[src/rtl/hazard_stall_unit.sv]
// Hazard/stall unit for a classic 5-stage pipeline.
// Detects load-use hazards between the ID-stage instruction and the load
// sitting in EX, inserts exactly one bubble per hazard, and freezes the
// whole pipeline while data memory is busy. A memory wait that runs past
// 255 cycles parks the block in a sticky TIMEOUT state until reset.
module hazard_stall_unit (
    input  logic        clk_i,
    input  logic        rst_i,
    input  logic        valid_i,
    input  logic [4:0]  rs1_addr_i,
    input  logic [4:0]  rs2_addr_i,
    input  logic        rs1_use_i,
    input  logic        rs2_use_i,
    input  logic [4:0]  Rd_addr_i,
    input  logic        MemRead_i,
    input  logic        flush_i,
    input  logic        mem_stall_i,
    output logic        stall_o,
    output logic        PCWrite_o,
    output logic        IF_IDWrite_o,
    output logic        pipe_hold_o,
    output logic [4:0]  ex_Rd_o,
    output logic        ex_MemRead_o,
    output logic [15:0] stall_cnt_o,
    output logic        mem_timeout_o
);

    typedef enum logic [1:0] {
        RUN      = 2'd0,
        MEM_WAIT = 2'd1,
        TIMEOUT  = 2'd2
    } state_t;

    localparam logic [7:0]  WAIT_LIMIT = 8'd255;
    localparam logic [15:0] CNT_MAX    = 16'hFFFF;

    state_t      r_state;
    state_t      w_nextState;
    logic [7:0]  r_waitCnt;
    logic [7:0]  w_nextWaitCnt;
    logic [4:0]  r_exRd;
    logic        r_exMemRead;
    logic [15:0] r_stallCnt;

    logic        w_rs1Match;
    logic        w_rs2Match;
    logic        w_hz;
    logic        w_stallFsm;
    logic        w_holdFsm;
    logic        w_pcWriteFsm;
    logic        w_stall;
    logic        w_hold;
    logic        w_pcWrite;
    logic        w_bubble;

    // Load-use hazard: the EX-stage load writes a register the ID instruction reads (never x0).
    always_comb begin
        w_rs1Match = rs1_use_i & (rs1_addr_i == r_exRd);
        w_rs2Match = rs2_use_i & (rs2_addr_i == r_exRd);
        w_hz       = valid_i & r_exMemRead & (r_exRd != 5'd0) & (w_rs1Match | w_rs2Match);
    end

    // Next-state, wait-counter and per-state pipeline controls.
    always_comb begin
        w_nextState   = r_state;
        w_nextWaitCnt = r_waitCnt;
        w_stallFsm    = 1'b0;
        w_holdFsm     = 1'b0;
        w_pcWriteFsm  = 1'b1;
        case (r_state)
            RUN: begin
                w_stallFsm   = w_hz & ~flush_i & ~mem_stall_i;
                w_holdFsm    = mem_stall_i;
                w_pcWriteFsm = ~(w_stallFsm | mem_stall_i);
                if (mem_stall_i) begin
                    w_nextState   = MEM_WAIT;
                    w_nextWaitCnt = 8'd1;
                end
            end
            MEM_WAIT: begin
                w_holdFsm    = 1'b1;
                w_pcWriteFsm = 1'b0;
                if (!mem_stall_i) begin
                    w_nextState   = RUN;
                    w_nextWaitCnt = 8'd0;
                end else if (r_waitCnt == WAIT_LIMIT) begin
                    w_nextState = TIMEOUT;
                end else begin
                    w_nextWaitCnt = r_waitCnt + 8'd1;
                end
            end
            TIMEOUT: begin
                w_holdFsm    = 1'b1;
                w_pcWriteFsm = 1'b0;
            end
            default: begin
                w_nextState   = RUN;
                w_nextWaitCnt = 8'd0;
            end
        endcase
    end

    // While reset is asserted the pipeline must run freely regardless of the inputs.
    always_comb begin
        w_stall   = rst_i & w_stallFsm;
        w_hold    = rst_i & w_holdFsm;
        w_pcWrite = ~rst_i | w_pcWriteFsm;
        w_bubble  = w_stall | flush_i | ~valid_i;
    end

    // State register and memory-wait counter.
    always_ff @(posedge clk_i or negedge rst_i) begin
        if (!rst_i) begin
            r_state   <= RUN;
            r_waitCnt <= 8'd0;
        end else begin
            r_state   <= w_nextState;
            r_waitCnt <= w_nextWaitCnt;
        end
    end

    // EX-stage shadow: frozen during a hold, otherwise takes the ID instruction or a bubble.
    always_ff @(posedge clk_i or negedge rst_i) begin
        if (!rst_i) begin
            r_exRd      <= 5'd0;
            r_exMemRead <= 1'b0;
        end else if (!w_hold) begin
            if (w_bubble) begin
                r_exRd      <= 5'd0;
                r_exMemRead <= 1'b0;
            end else begin
                r_exRd      <= Rd_addr_i;
                r_exMemRead <= MemRead_i;
            end
        end
    end

    // Saturating count of inserted bubble cycles.
    always_ff @(posedge clk_i or negedge rst_i) begin
        if (!rst_i) begin
            r_stallCnt <= 16'd0;
        end else if (w_stall && (r_stallCnt != CNT_MAX)) begin
            r_stallCnt <= r_stallCnt + 16'd1;
        end
    end

    assign stall_o       = w_stall;
    assign pipe_hold_o   = w_hold;
    assign PCWrite_o     = w_pcWrite;
    assign IF_IDWrite_o  = w_pcWrite;
    assign ex_Rd_o       = r_exRd;
    assign ex_MemRead_o  = r_exMemRead;
    assign stall_cnt_o   = r_stallCnt;
    assign mem_timeout_o = (r_state == TIMEOUT);

endmodule
[config.mk]
export PLATFORM = ihp-sg13g2
export DESIGN_NAME = hazard_stall_unit
export DESIGN_NICKNAME = d
export VERILOG_FILES = /design/src/rtl/hazard_stall_unit.sv
export SDC_FILE = /design/constraint.sdc
export NUM_CORES = 1
export LEC_CHECK = 0
export BUFFER_PORTS_ARGS = -buffer_cell sg13g2_buf_2
export CORE_ASPECT_RATIO = 0.75
export CORE_MARGIN = 20
export CORE_UTILIZATION = 55
export CTS_BUF_LIST = sg13g2_buf_8
export CTS_CLUSTER_SIZE = 4
export DETAILED_ROUTE_END_ITERATION = 12
export GPL_ROUTABILITY_DRIVEN = 0
export HOLD_SLACK_MARGIN = 0.08
export PLACE_DENSITY = 0.87
export SKIP_LAST_GASP = 1
export SLEW_MARGIN = 20
export SYNTH_ARGS = -nofsm -noshare
export SYNTH_HDL_FRONTEND = slang
export SYNTH_SLANG_ARGS = --single-unit
[constraint.sdc]
create_clock -name clk_i -period 1.3 [get_ports clk_i]
set_input_delay 0 -clock clk_i [delete_from_list [all_inputs] [get_ports clk_i]]
set_output_delay 0 -clock clk_i [all_outputs]
set_load 0.03 [all_outputs]
==> key figures, run 1 <==
Pwr
  – Clock Power Share: a little over a third
  – Peak supply drop: roughly 5.2 mV
  – Pwr/cell area: about 540 mW/mm²
  – Sequential share of power: between 50% and 60%
  – Combinational Power Share: 7.1%
  – Psw: about 0.4 mW
  – Pleak: around 120 nW
  – PnR Total Power: 2.351 mW
  – Cell internal pwr: slightly below 2 mW
  – Switching Fraction: roughly 17%

Placed design
  – # placed instances: 250
  – Number of port buffers: just under 50
  – Final HPWL DP: about 5.0 mm

Synthesis
  – Netlist cell types: 31
  – Most used flip-flop cell after synthesis: dfrbpq_1
  – Synth warn: 1
  – Top-count cell post-synth: dfrbpq_1
  – Avg Synthesized Cell Area: around 18 µm²
  – Area share of the largest cell type after synthesis: a little under half
  – Cells after synthesis: ~190
  – Post-synthesis net count: approximately 210
  – Post-synth top cells: 32 x dfrbpq_1, 22 x nand2_1, 20 x xor2_1
  – Post-Syn Area: ~0.0033 mm²
  – Yosys top cell by area: dfrbpq_1
  – Register area share after synthesis: between 40% and 50%
  – Largest cells by area after synthesis: dfrbpq_1 47%, xor2_1 8.7%, nand2_1 4.8%, o21ai_1 4.6%, nor4_2 4.6%
  – Seq cells post-synth: 32

Status
  – Outcome: completed

Global route
  – Gr usage total: a little under 7%
  – GRT overflow: 0
  – Initial antenna violation count: 0
  – Global-route wire length before repair: between 10 and 15 mm
  – Vias in the first global route: around 1700
  – Largest net degree at the start of global routing: 9

Critical path
  – Worst setup EP type: primary output
  – CP Launch Type: flop
  – CP max stage cell: dfrbpq_2
  – Critical-path maximum fanout: 5
  – Critical path class: reg2out
  – Max stage delay on crit path: 0.20 ns
  – Crit path cell chain: xor2_1 -> nor4_2 -> a22oi_1 -> buf_4 -> buf_8 -> o21ai_1 -> nand3b_1 -> buf_2
  – Worst Path Arrival: 1.28 ns
  – Crit path required time: about 1.3 ns

Die
  – Tapcells: 0
  – Ports: 50
  – Die Y: 107.5 µm
  – Cell Rows: 17
  – Initial core utilization: 57.88%
  – Core Region: approximately 0.0058 mm²
  – Die area: roughly 0.014 mm²
  – Die W: about 130 µm

Clock tree
  – CTS tree: built
  – H-tree depth: 3
  – CTS Buf Count: 9
  – Clk root buf: buf_8
  – CTS clk-pin slew, worst paths: approximately 0.03 ns
  – CTS Buffer Depth: 2
  – Clock Sinks: 32
  – Clock Latency Late Sink: around 0.17 ns

Route
  – First drt pass iteration count: 4
  – Routed Antenna Nets: 0
  – DRT Wirelength: ~6.9 mm
  – Vias per cell: around 6
  – Routed via count: approximately 1700
  – Initial DRC count: 39
  – DRC viols: 0
  – WL per Instance: about 24 µm

Finish
  – Multi-input logic area: ~0.0017 mm²
  – Reg area: 0.001577 mm²
  – Antenna Cells: 0
  – Area grow syn2layout: 29.95%
  – Finished Layout Cells: between 200 and 300
  – Share of layout cells above drive strength 1: between 30% and 40%
  – Fill cell count: around 240
  – Fin nets: about 300

STA
  – RSZ-0062 raised after global routing: true
  – Slew HR: 90.94%
  – Clk_skew: 0.005304 ns
  – Pins over their fanout limit: 0
  – Final Hold Fails: 0
  – Setup Viol. Count Final: 0
  – Max-slew violation count: 0
  – Fmax achieved: around 780 MHz
  – Fin crit share: a little over nine tenths
  – Final min period: about 1.3 ns
  – Worst-margin pin slew: about 0.23 ns

Worst hold path
  – Min-Delay Path Class: in2async

Flow run
  – MaxCap Viol Count: 0
[through the flow]
step	util, %	instance area [µm²]	setup WS, ns	TNS [ns]	hold WS (ns)
global placement	66.37	3828	0.1134	0	0.1734
CTS	72.95	4208	0.001073	0	0.08430
detailed placement	66.37	3828	0.09389	0	0.1735
finish	75.21	4338	0.01678	0	0.08247
floorplan	-	3349	-0.004114	-0.004114	0.09701
global route	75.21	4338	-0.05427	-0.1132	0.07946
[registers in the layout, summed over array words and instances, names as in the netlist]
name / cells
stall_cnt_o: 16
r_state: 2
r_waitCnt: 8
ex_MemRead_o: 1
ex_Rd_o: 5
[critical path, delay by kind of cell, from the launching register on]
kind | cells | cell delay (ns)
AOI/OAI and AO/OA | 2 | 0.21
xor gates and xnor gates | 1 | 0.11
buffers and inverters | 3 | 0.32
DFF | 1 | 0.20
and+or+nand+nor | 2 | 0.28
[power groups by stage]
stage	Sequential (mW)	Combinational, mW	Clock (mW)
final	1.36	0.168	0.820
after global routing	1.36	0.181	0.865
after CTS	1.36	0.157	0.829
after detailed placement	1.37	0.143	0
after global placement	1.37	0.140	0
after floorplan	1.38	0.0704	0
[what timing repair did]
item | in CTS | in global routing
resized for setup | 0 | 7
endpoints found under the setup margin | 2 | 13
endpoints found under the hold margin | 7 | 0
hold buffers | 7 | 0
pin swaps | 1 | 12
setup buffers | 1 | 10
[per-layer routing]
| metal | track usage [%] | wire length [µm] | vias to the layer above |
|---|---|---|---|
| Metal2 | 17.50 | 3636 | 803 |
| Metal3 | 10.98 | 3104 | 33 |
| Metal1 | - | - | 873 |
| Metal4 | 0 | 134 | 2 |
| Metal5 | 0 | 5 | - |
[kinds of logic after synthesis]
| family | count (synthesis) | synth area share (%) |
|---|---|---|
| buf+inv | 13 | 4.348 |
| flops | 32 | 46.96 |
| simple gates | 92 | 29.73 |
| compound gates | 26 | 7.553 |
| mux | 1 | 0.5435 |
| xor+xnor | 25 | 10.87 |
[area by class of cell]
cell class              instances  area share (%)
repair buffers                 85           18.70
inverters                       7          0.8783
clock inverters                 7          0.8783
flip-flops and latches         32           36.34
multi-input cells             144           38.31
clock buffers                   9           4.893
[cell usage in the layout, fill, tap and decap left out, types with 2 or more instances in the layout]
master and instances:
nor3_1 4, inv_1 14, dfrbpq_2 5, nand2_1 22
buf_8 10, nor3_2 6, buf_4 3, xor2_1 20
a21o_1 4, dlygate4sd3_1 7, buf_1 23, buf_2 51
dfrbpq_1 27, nand4_1 8, nor4_2 9, and4_1 2
nand3b_1 9, nand3_1 5, nand2b_1 6, or2_1 3
nor2b_1 2, and3_1 2, nor4_1 3, o21ai_1 17
a21oi_1 4, and2_1 8, xnor2_1 5
[worst paths after layout]
| path | startpoint | endpoint | slack [ns] | cells past startpoint |
|---|---|---|---|---|
| max | ex_Rd_o[0]$_DFFE_PN0N_ | IF_IDWrite_o | 0.02 | 8 |
| min | rst_i | r_waitCnt[6]$_DFFE_PN0P_ | 0.08 | 1 |
| max reg2reg | ex_Rd_o[0]$_DFFE_PN0N_ | stall_cnt_o[3]$_DFFE_PN0P_ | 0.04 | 8 |
| min reg2reg | stall_cnt_o[12]$_DFFE_PN0P_ | stall_cnt_o[12]$_DFFE_PN0P_ | 0.30 | 1 |
| max in group asynchronous | rst_i | ex_MemRead_o$_DFFE_PN0N_ | 0.50 | 4 |
| min in group clk_i | flush_i | ex_Rd_o[4]$_DFFE_PN0N_ | 0.18 | 5 |
Note: power is estimated with default switching activity, not from simulation.
==> run 2, diff against run 1 <==
- CORE_UTILIZATION: 55 -> 50
- PLACE_DENSITY: 0.87 -> 0.83
- REMOVE_ABC_BUFFERS: default -> 1
- clock period: 1.3 -> 1.11 ns (I/O delays scaled with it)
==> key figures, run 2 (synthesis gave the netlist of run 1 again) <==
Status
  – Outcome: finished with violations
  – Failing checks: setup timing

Finish
  – Most common cell after layout, fill and taps aside: buf_1
  – Commonest non-fill, non-tap cells in the layout: 56 x buf_1, 50 x buf_2, 27 x dfrbpq_1, 22 x nand2_1, 20 x xor2_1
  – Share of layout cells above drive strength 1: a little under a third
  – Finished Layout Cells: ~310
  – Max FFs per register: 16
  – Antenna Cells: 0
  – Area grow syn2layout: 42.07%
  – Fin nets: ~340
  – Post-Layout Inst Area: 0.004743 mm²

STA
  – Fmax achieved: 747.1 MHz
  – RSZ-0062 raised after global routing: true
  – Worst-margin pin slew: roughly 0.23 ns
  – Clk_skew: approximately 0.0039 ns
  – Pins over their fanout limit: 0
  – Final Hold Fails: 0
  – Setup Viol. Count Final: 25
  – Setup TNS: -3.763 ns
  – Final min period: approximately 1.3 ns
  – Slew HR: about 91%
  – Min Hold Slack: around 0.13 ns
  – Fin crit share: 120.6%
  – Final WS setup: -0.2285 ns
  – Max-slew violation count: 0

Clock tree
  – H-tree depth: 3
  – Clk root buf: buf_8
  – Clock Latency Late Sink: ~0.17 ns
  – CTS clk-pin slew, worst paths: 0.02 ns
  – Clock Sinks: 32
  – CTS Buffer Depth: 2
  – CTS tree: built
  – CTS Buf Count: 9

Die
  – Die W: roughly 130 µm
  – Tapcells: 0
  – Ports: 50
  – Die Y: ~110 µm
  – Initial core utilization: between 50% and 60%
  – Cell Rows: 18
  – Core Region: roughly 0.0064 mm²
  – Die area: ~0.015 mm²

Global route
  – Vias in the first global route: 1847
  – Largest net degree at the start of global routing: 9
  – Gr usage total: about 7.8%
  – Initial antenna violation count: 0
  – GRT overflow: 0
  – Global-route wire length before repair: between 10 and 15 mm

Route
  – Metal2 WL: around 4.8 mm
  – Vias per cell: just under 6
  – Metal3 WL post-DR: roughly 3.3 mm
  – Metal4 WL: approximately 250 µm
  – DRT Wirelength: about 8.3 mm
  – First drt pass iteration count: 4
  – Initial DRC count: approximately 110
  – DRC viols: 0
  – Routed Antenna Nets: 0
  – WL per Instance: roughly 27 µm
  – Routed via count: ~1900

Critical path
  – R2R Path End: stall_cnt_o[8]$_DFFE_PN0P_
  – Worst setup EP type: flop
  – Worst r2r path cells: 9
  – CP Launch Type: flop
  – R2r setup slk: -0.23 ns
  – Critical-path maximum fanout: 7
  – Critical path class: reg2reg
  – Crit path required time: between 1 and 1.5 ns
  – Reg2reg start: ex_Rd_o[2]$_DFFE_PN0N_
  – Worst Path Arrival: 1.38 ns

Pwr
  – Pwr/cell area: between 500 and 600 mW/mm²
  – Peak supply drop: about 4.6 mV
  – Pleak: roughly 140 nW

Worst hold path
  – Worst hold start: mem_stall_i
  – Hold Path End: r_state[0]$_DFFE_PN0P_
  – Worst Hold Depth: 3
  – Min-Delay Path Class: in2reg

Placed design
  – # placed instances: 285
  – Number of port buffers: 49
  – Final HPWL DP: 5.605 mm
  – DP Area: about 0.0041 mm²

Flow run
  – MaxCap Viol Count: 0
==> run 2: cell count changes in the layout (fill, tap and decap cells not counted), sizes merged <==
cell,previous run,this run
inv,14,7
buf,87,124
==> run 2: worst max-delay path: stages, from the launching register on <==
cell      delay (ns)
dfrbpq_2        0.20
xor2_1          0.13
nor4_2          0.17
a22oi_1         0.09
buf_4           0.10
buf_1           0.11
buf_16          0.10
buf_4           0.08
nor4_2          0.11
xor2_1          0.13
==> run 2: how the worst max path moves through the flow <==
stage	slack (ns)	endpoint	cells past startpoint	from
finish	-0.23	stall_cnt_o[8]$_DFFE_PN0P_	9	ex_Rd_o[2]$_DFFE_PN0N_
global route	-0.29	IF_IDWrite_o	8	ex_Rd_o[2]$_DFFE_PN0N_
detailed placement	-0.08	stall_cnt_o[9]$_DFFE_PN0P_	7	ex_Rd_o[1]$_DFFE_PN0N_
CTS	-0.18	PCWrite_o	8	ex_Rd_o[2]$_DFFE_PN0N_
floorplan	-0.46	stall_cnt_o[15]$_DFFE_PN0P_	5	ex_Rd_o[1]$_DFFE_PN0N_
global placement	-0.03	stall_cnt_o[9]$_DFFE_PN0P_	7	ex_Rd_o[0]$_DFFE_PN0N_
==> run 2: per-stage QoR <==
| stage | utilization [%] | worst slack (ns) | power, mW |
|---|---|---|---|
| final | 74.09 | -0.2285 | 2.737 |
| after global routing | 74.09 | -0.2922 | 2.812 |
| after CTS | 73.27 | -0.1759 | 2.738 |
| after detailed placement | 64.43 | -0.08021 | 1.793 |
| after global placement | 64.43 | -0.02817 | 1.785 |
| after floorplan | - | -0.4558 | 1.689 |
==> run 2: power by group <==
| group | total [mW] | internal [mW] | switching, mW |
|---|---|---|---|
| clock | 0.912 | 0.593 | 0.319 |
| sequential | 1.59 | 1.58 | 0.0146 |
| combinational | 0.232 | 0.111 | 0.121 |
==> run 2: area by class of cell <==
| cell class | instances | area, µm² |
|---|---|---|
| clock buffer | 9 | 212.3 |
| multi-input combinational | 144 | 1704 |
| inverter | 7 | 38.10 |
| fill | 259 | 1658 |
| sequential | 32 | 1577 |
| timing repair buffer | 122 | 1212 |
==> run 2: what timing repair did <==
item                       4_1_cts  5_1_grt
pin swaps                       31       15
gates resized for setup         24        2
hold buffers                     7        0
setup endpoints to repair       25       25
hold endpoints to repair         9        0
setup buffers                   11        3
==> run 2: metal layers <==
| layer | global-route usage [%] | part of all wire [%] | vias up |
|---|---|---|---|
| Metal1 | - | - | 946 |
| Metal2 | 21.42 | 58 | 856 |
| Metal4 | 0 | 3.0 | 0 |
| Metal5 | 0 | 0 | - |
| Metal3 | 11.08 | 39 | 57 |
==> run 3, diff against run 2 <==
- PLACE_DENSITY: 0.83 -> 0.84
==> key figures, run 3 (synthesis gave the netlist of run 1 again) <==
Route
  – Initial DRC count: approximately 170
  – DRT Wirelength: a little over 8 mm
  – Routed via count: between 1500 and 2000
  – First drt pass iteration count: 4
  – Metal3 WL post-DR: around 3.4 mm
  – DRC viols: 0
  – Metal2 WL: about 4.3 mm
  – WL per Instance: roughly 25 µm
  – Metal4 WL: approximately 420 µm
  – Routed Antenna Nets: 0
  – Vias per cell: roughly 6

Critical path
  – Crit path required time: ~1.2 ns
  – Worst setup EP type: flop
  – Worst Path Arrival: 1.38 ns
  – Worst r2r path cells: 9
  – CP Launch Type: flop
  – Critical path class: reg2reg
  – Critical-path maximum fanout: 6

Clock tree
  – CTS tree: built
  – CTS clk-pin slew, worst paths: roughly 0.020 ns
  – Clock Latency Late Sink: about 0.17 ns
  – Clk root buf: buf_8
  – Clock Sinks: 32
  – H-tree depth: 3
  – CTS Buf Count: 9
  – CTS Buffer Depth: 2

Finish
  – Fin nets: 349
  – Multi-input logic area: ~0.0017 mm²
  – Max FFs per register: 16
  – Antenna Cells: 0
  – Reg area: roughly 0.0016 mm²
  – Area grow syn2layout: 42.77%
  – Share of layout cells above drive strength 1: 29.63%
  – Post-Layout Inst Area: 0.004766 mm²
  – Commonest non-fill, non-tap cells in the layout: 66 x buf_1, 53 x buf_2, 27 x dfrbpq_1, 22 x nand2_1, 20 x xor2_1
  – Finished Layout Cells: about 320
  – Fill cell count: about 260
  – Most common cell after layout, fill and taps aside: buf_1

Worst hold path
  – Worst Hold Depth: 3
  – Min-Delay Path Class: in2reg

Placed design
  – Final HPWL DP: between 5 and 6 mm
  – # placed instances: 293
  – DP Area: 0.004146 mm²
  – DP Worst Slack: -0.1308 ns
  – Number of port buffers: a little under 50

STA
  – Final WS setup: -0.2257 ns
  – Clk_skew: 0.002255 ns
  – Fmax achieved: 748.7 MHz
  – Max-slew violation count: 0
  – Pins over their fanout limit: 0
  – Setup Viol. Count Final: 25
  – Setup TNS: -3.141 ns
  – Slew HR: approximately 91%
  – Final min period: between 1 and 1.5 ns
  – Worst-margin pin slew: ~0.23 ns
  – Fin crit share: 120.3%
  – Final Hold Fails: 0
  – RSZ-0062 raised after global routing: true

Pwr
  – Peak supply drop: about 5 mV
  – Pwr/cell area: 569.2 mW/mm²
  – Pleak: approximately 140 nW

Die
  – Cell Rows: 18
  – Ports: 50
  – Initial core utilization: between 50% and 60%
  – Tapcells: 0
  – Die Y: 110.8 µm
  – Core Region: around 0.0064 mm²
  – Die W: roughly 130 µm
  – Die area: approximately 0.015 mm²

Global route
  – Largest net degree at the start of global routing: 9
  – Vias in the first global route: just under 2000
  – Global-route wire length before repair: between 10 and 15 mm
  – GRT overflow: 0
  – Gr usage total: 7.797%
  – Initial antenna violation count: 0

Flow run
  – MaxCap Viol Count: 0

Status
  – Failing checks: setup timing
  – Outcome: finished with violations
run 3: critical path, stage by stage, from the launching register on:
cell and delay, ns:
dfrbpq_2 0.20, xor2_1 0.12, nor4_2 0.17, a22oi_1 0.10, buf_4 0.10, buf_1 0.08, buf_8 0.09, buf_8 0.08
nor4_2 0.15, xor2_1 0.13
run 3: metal layers:
metal | vias to the layer above | track usage, % | part of all wire [%]
Metal1 | 962 | - | -
Metal2 | 862 | 20.81 | 53
Metal3 | 74 | 11.45 | 42
Metal4 | 2 | 0.09548 | 5.2
Metal5 | - | 0 | 0.037
run 3: layout make-up:
cell class,count,area share (%)
sequential,32,33.08
inverter,7,0.7994
multi-input combinational,144,35.90
timing repair buffer,132,25.77
clock buffer,9,4.454
run 3: worst paths after layout:
check / slack [ns] / startpoint / endpoint
max: -0.23 / ex_Rd_o[2]$_DFFE_PN0N_ / stall_cnt_o[3]$_DFFE_PN0P_
min: 0.12 / mem_stall_i / r_state[0]$_DFFE_PN0P_
max reg2reg: -0.23 / ex_Rd_o[2]$_DFFE_PN0N_ / stall_cnt_o[3]$_DFFE_PN0P_
min reg2reg: 0.31 / r_waitCnt[2]$_DFFE_PN0P_ / r_waitCnt[2]$_DFFE_PN0P_
max in group asynchronous: 0.57 / rst_i / stall_cnt_o[7]$_DFFE_PN0P_
min in group asynchronous: 0.17 / rst_i / r_state[1]$_DFFE_PN0P_
run 3: repair_timing:
item,in CTS,in global routing
hold buffers,7,0
endpoints found under the hold margin,7,0
setup endpoints to repair,25,26
setup buffers,19,3
gates resized for setup,22,7
pin swaps,21,18
run 3: metrics by stage:
step / power, mW / hold slack (ns) / utilization (%)
final: 2.713 / 0.1162 / 74.46
after global routing: 2.809 / 0.1327 / 74.46
after CTS: 2.722 / 0.1002 / 74.04
after detailed placement: 1.793 / 0.1793 / 64.77
after global placement: 1.786 / 0.1708 / 64.77
after floorplan: 1.689 / 0.09701 / -
run 3: where the power goes:
group	switching [mW]	total (mW)	internal (mW)
clock network	0.301	0.894	0.592
registers	0.0137	1.59	1.58
logic	0.117	0.227	0.110
total	0.432	2.71	2.28
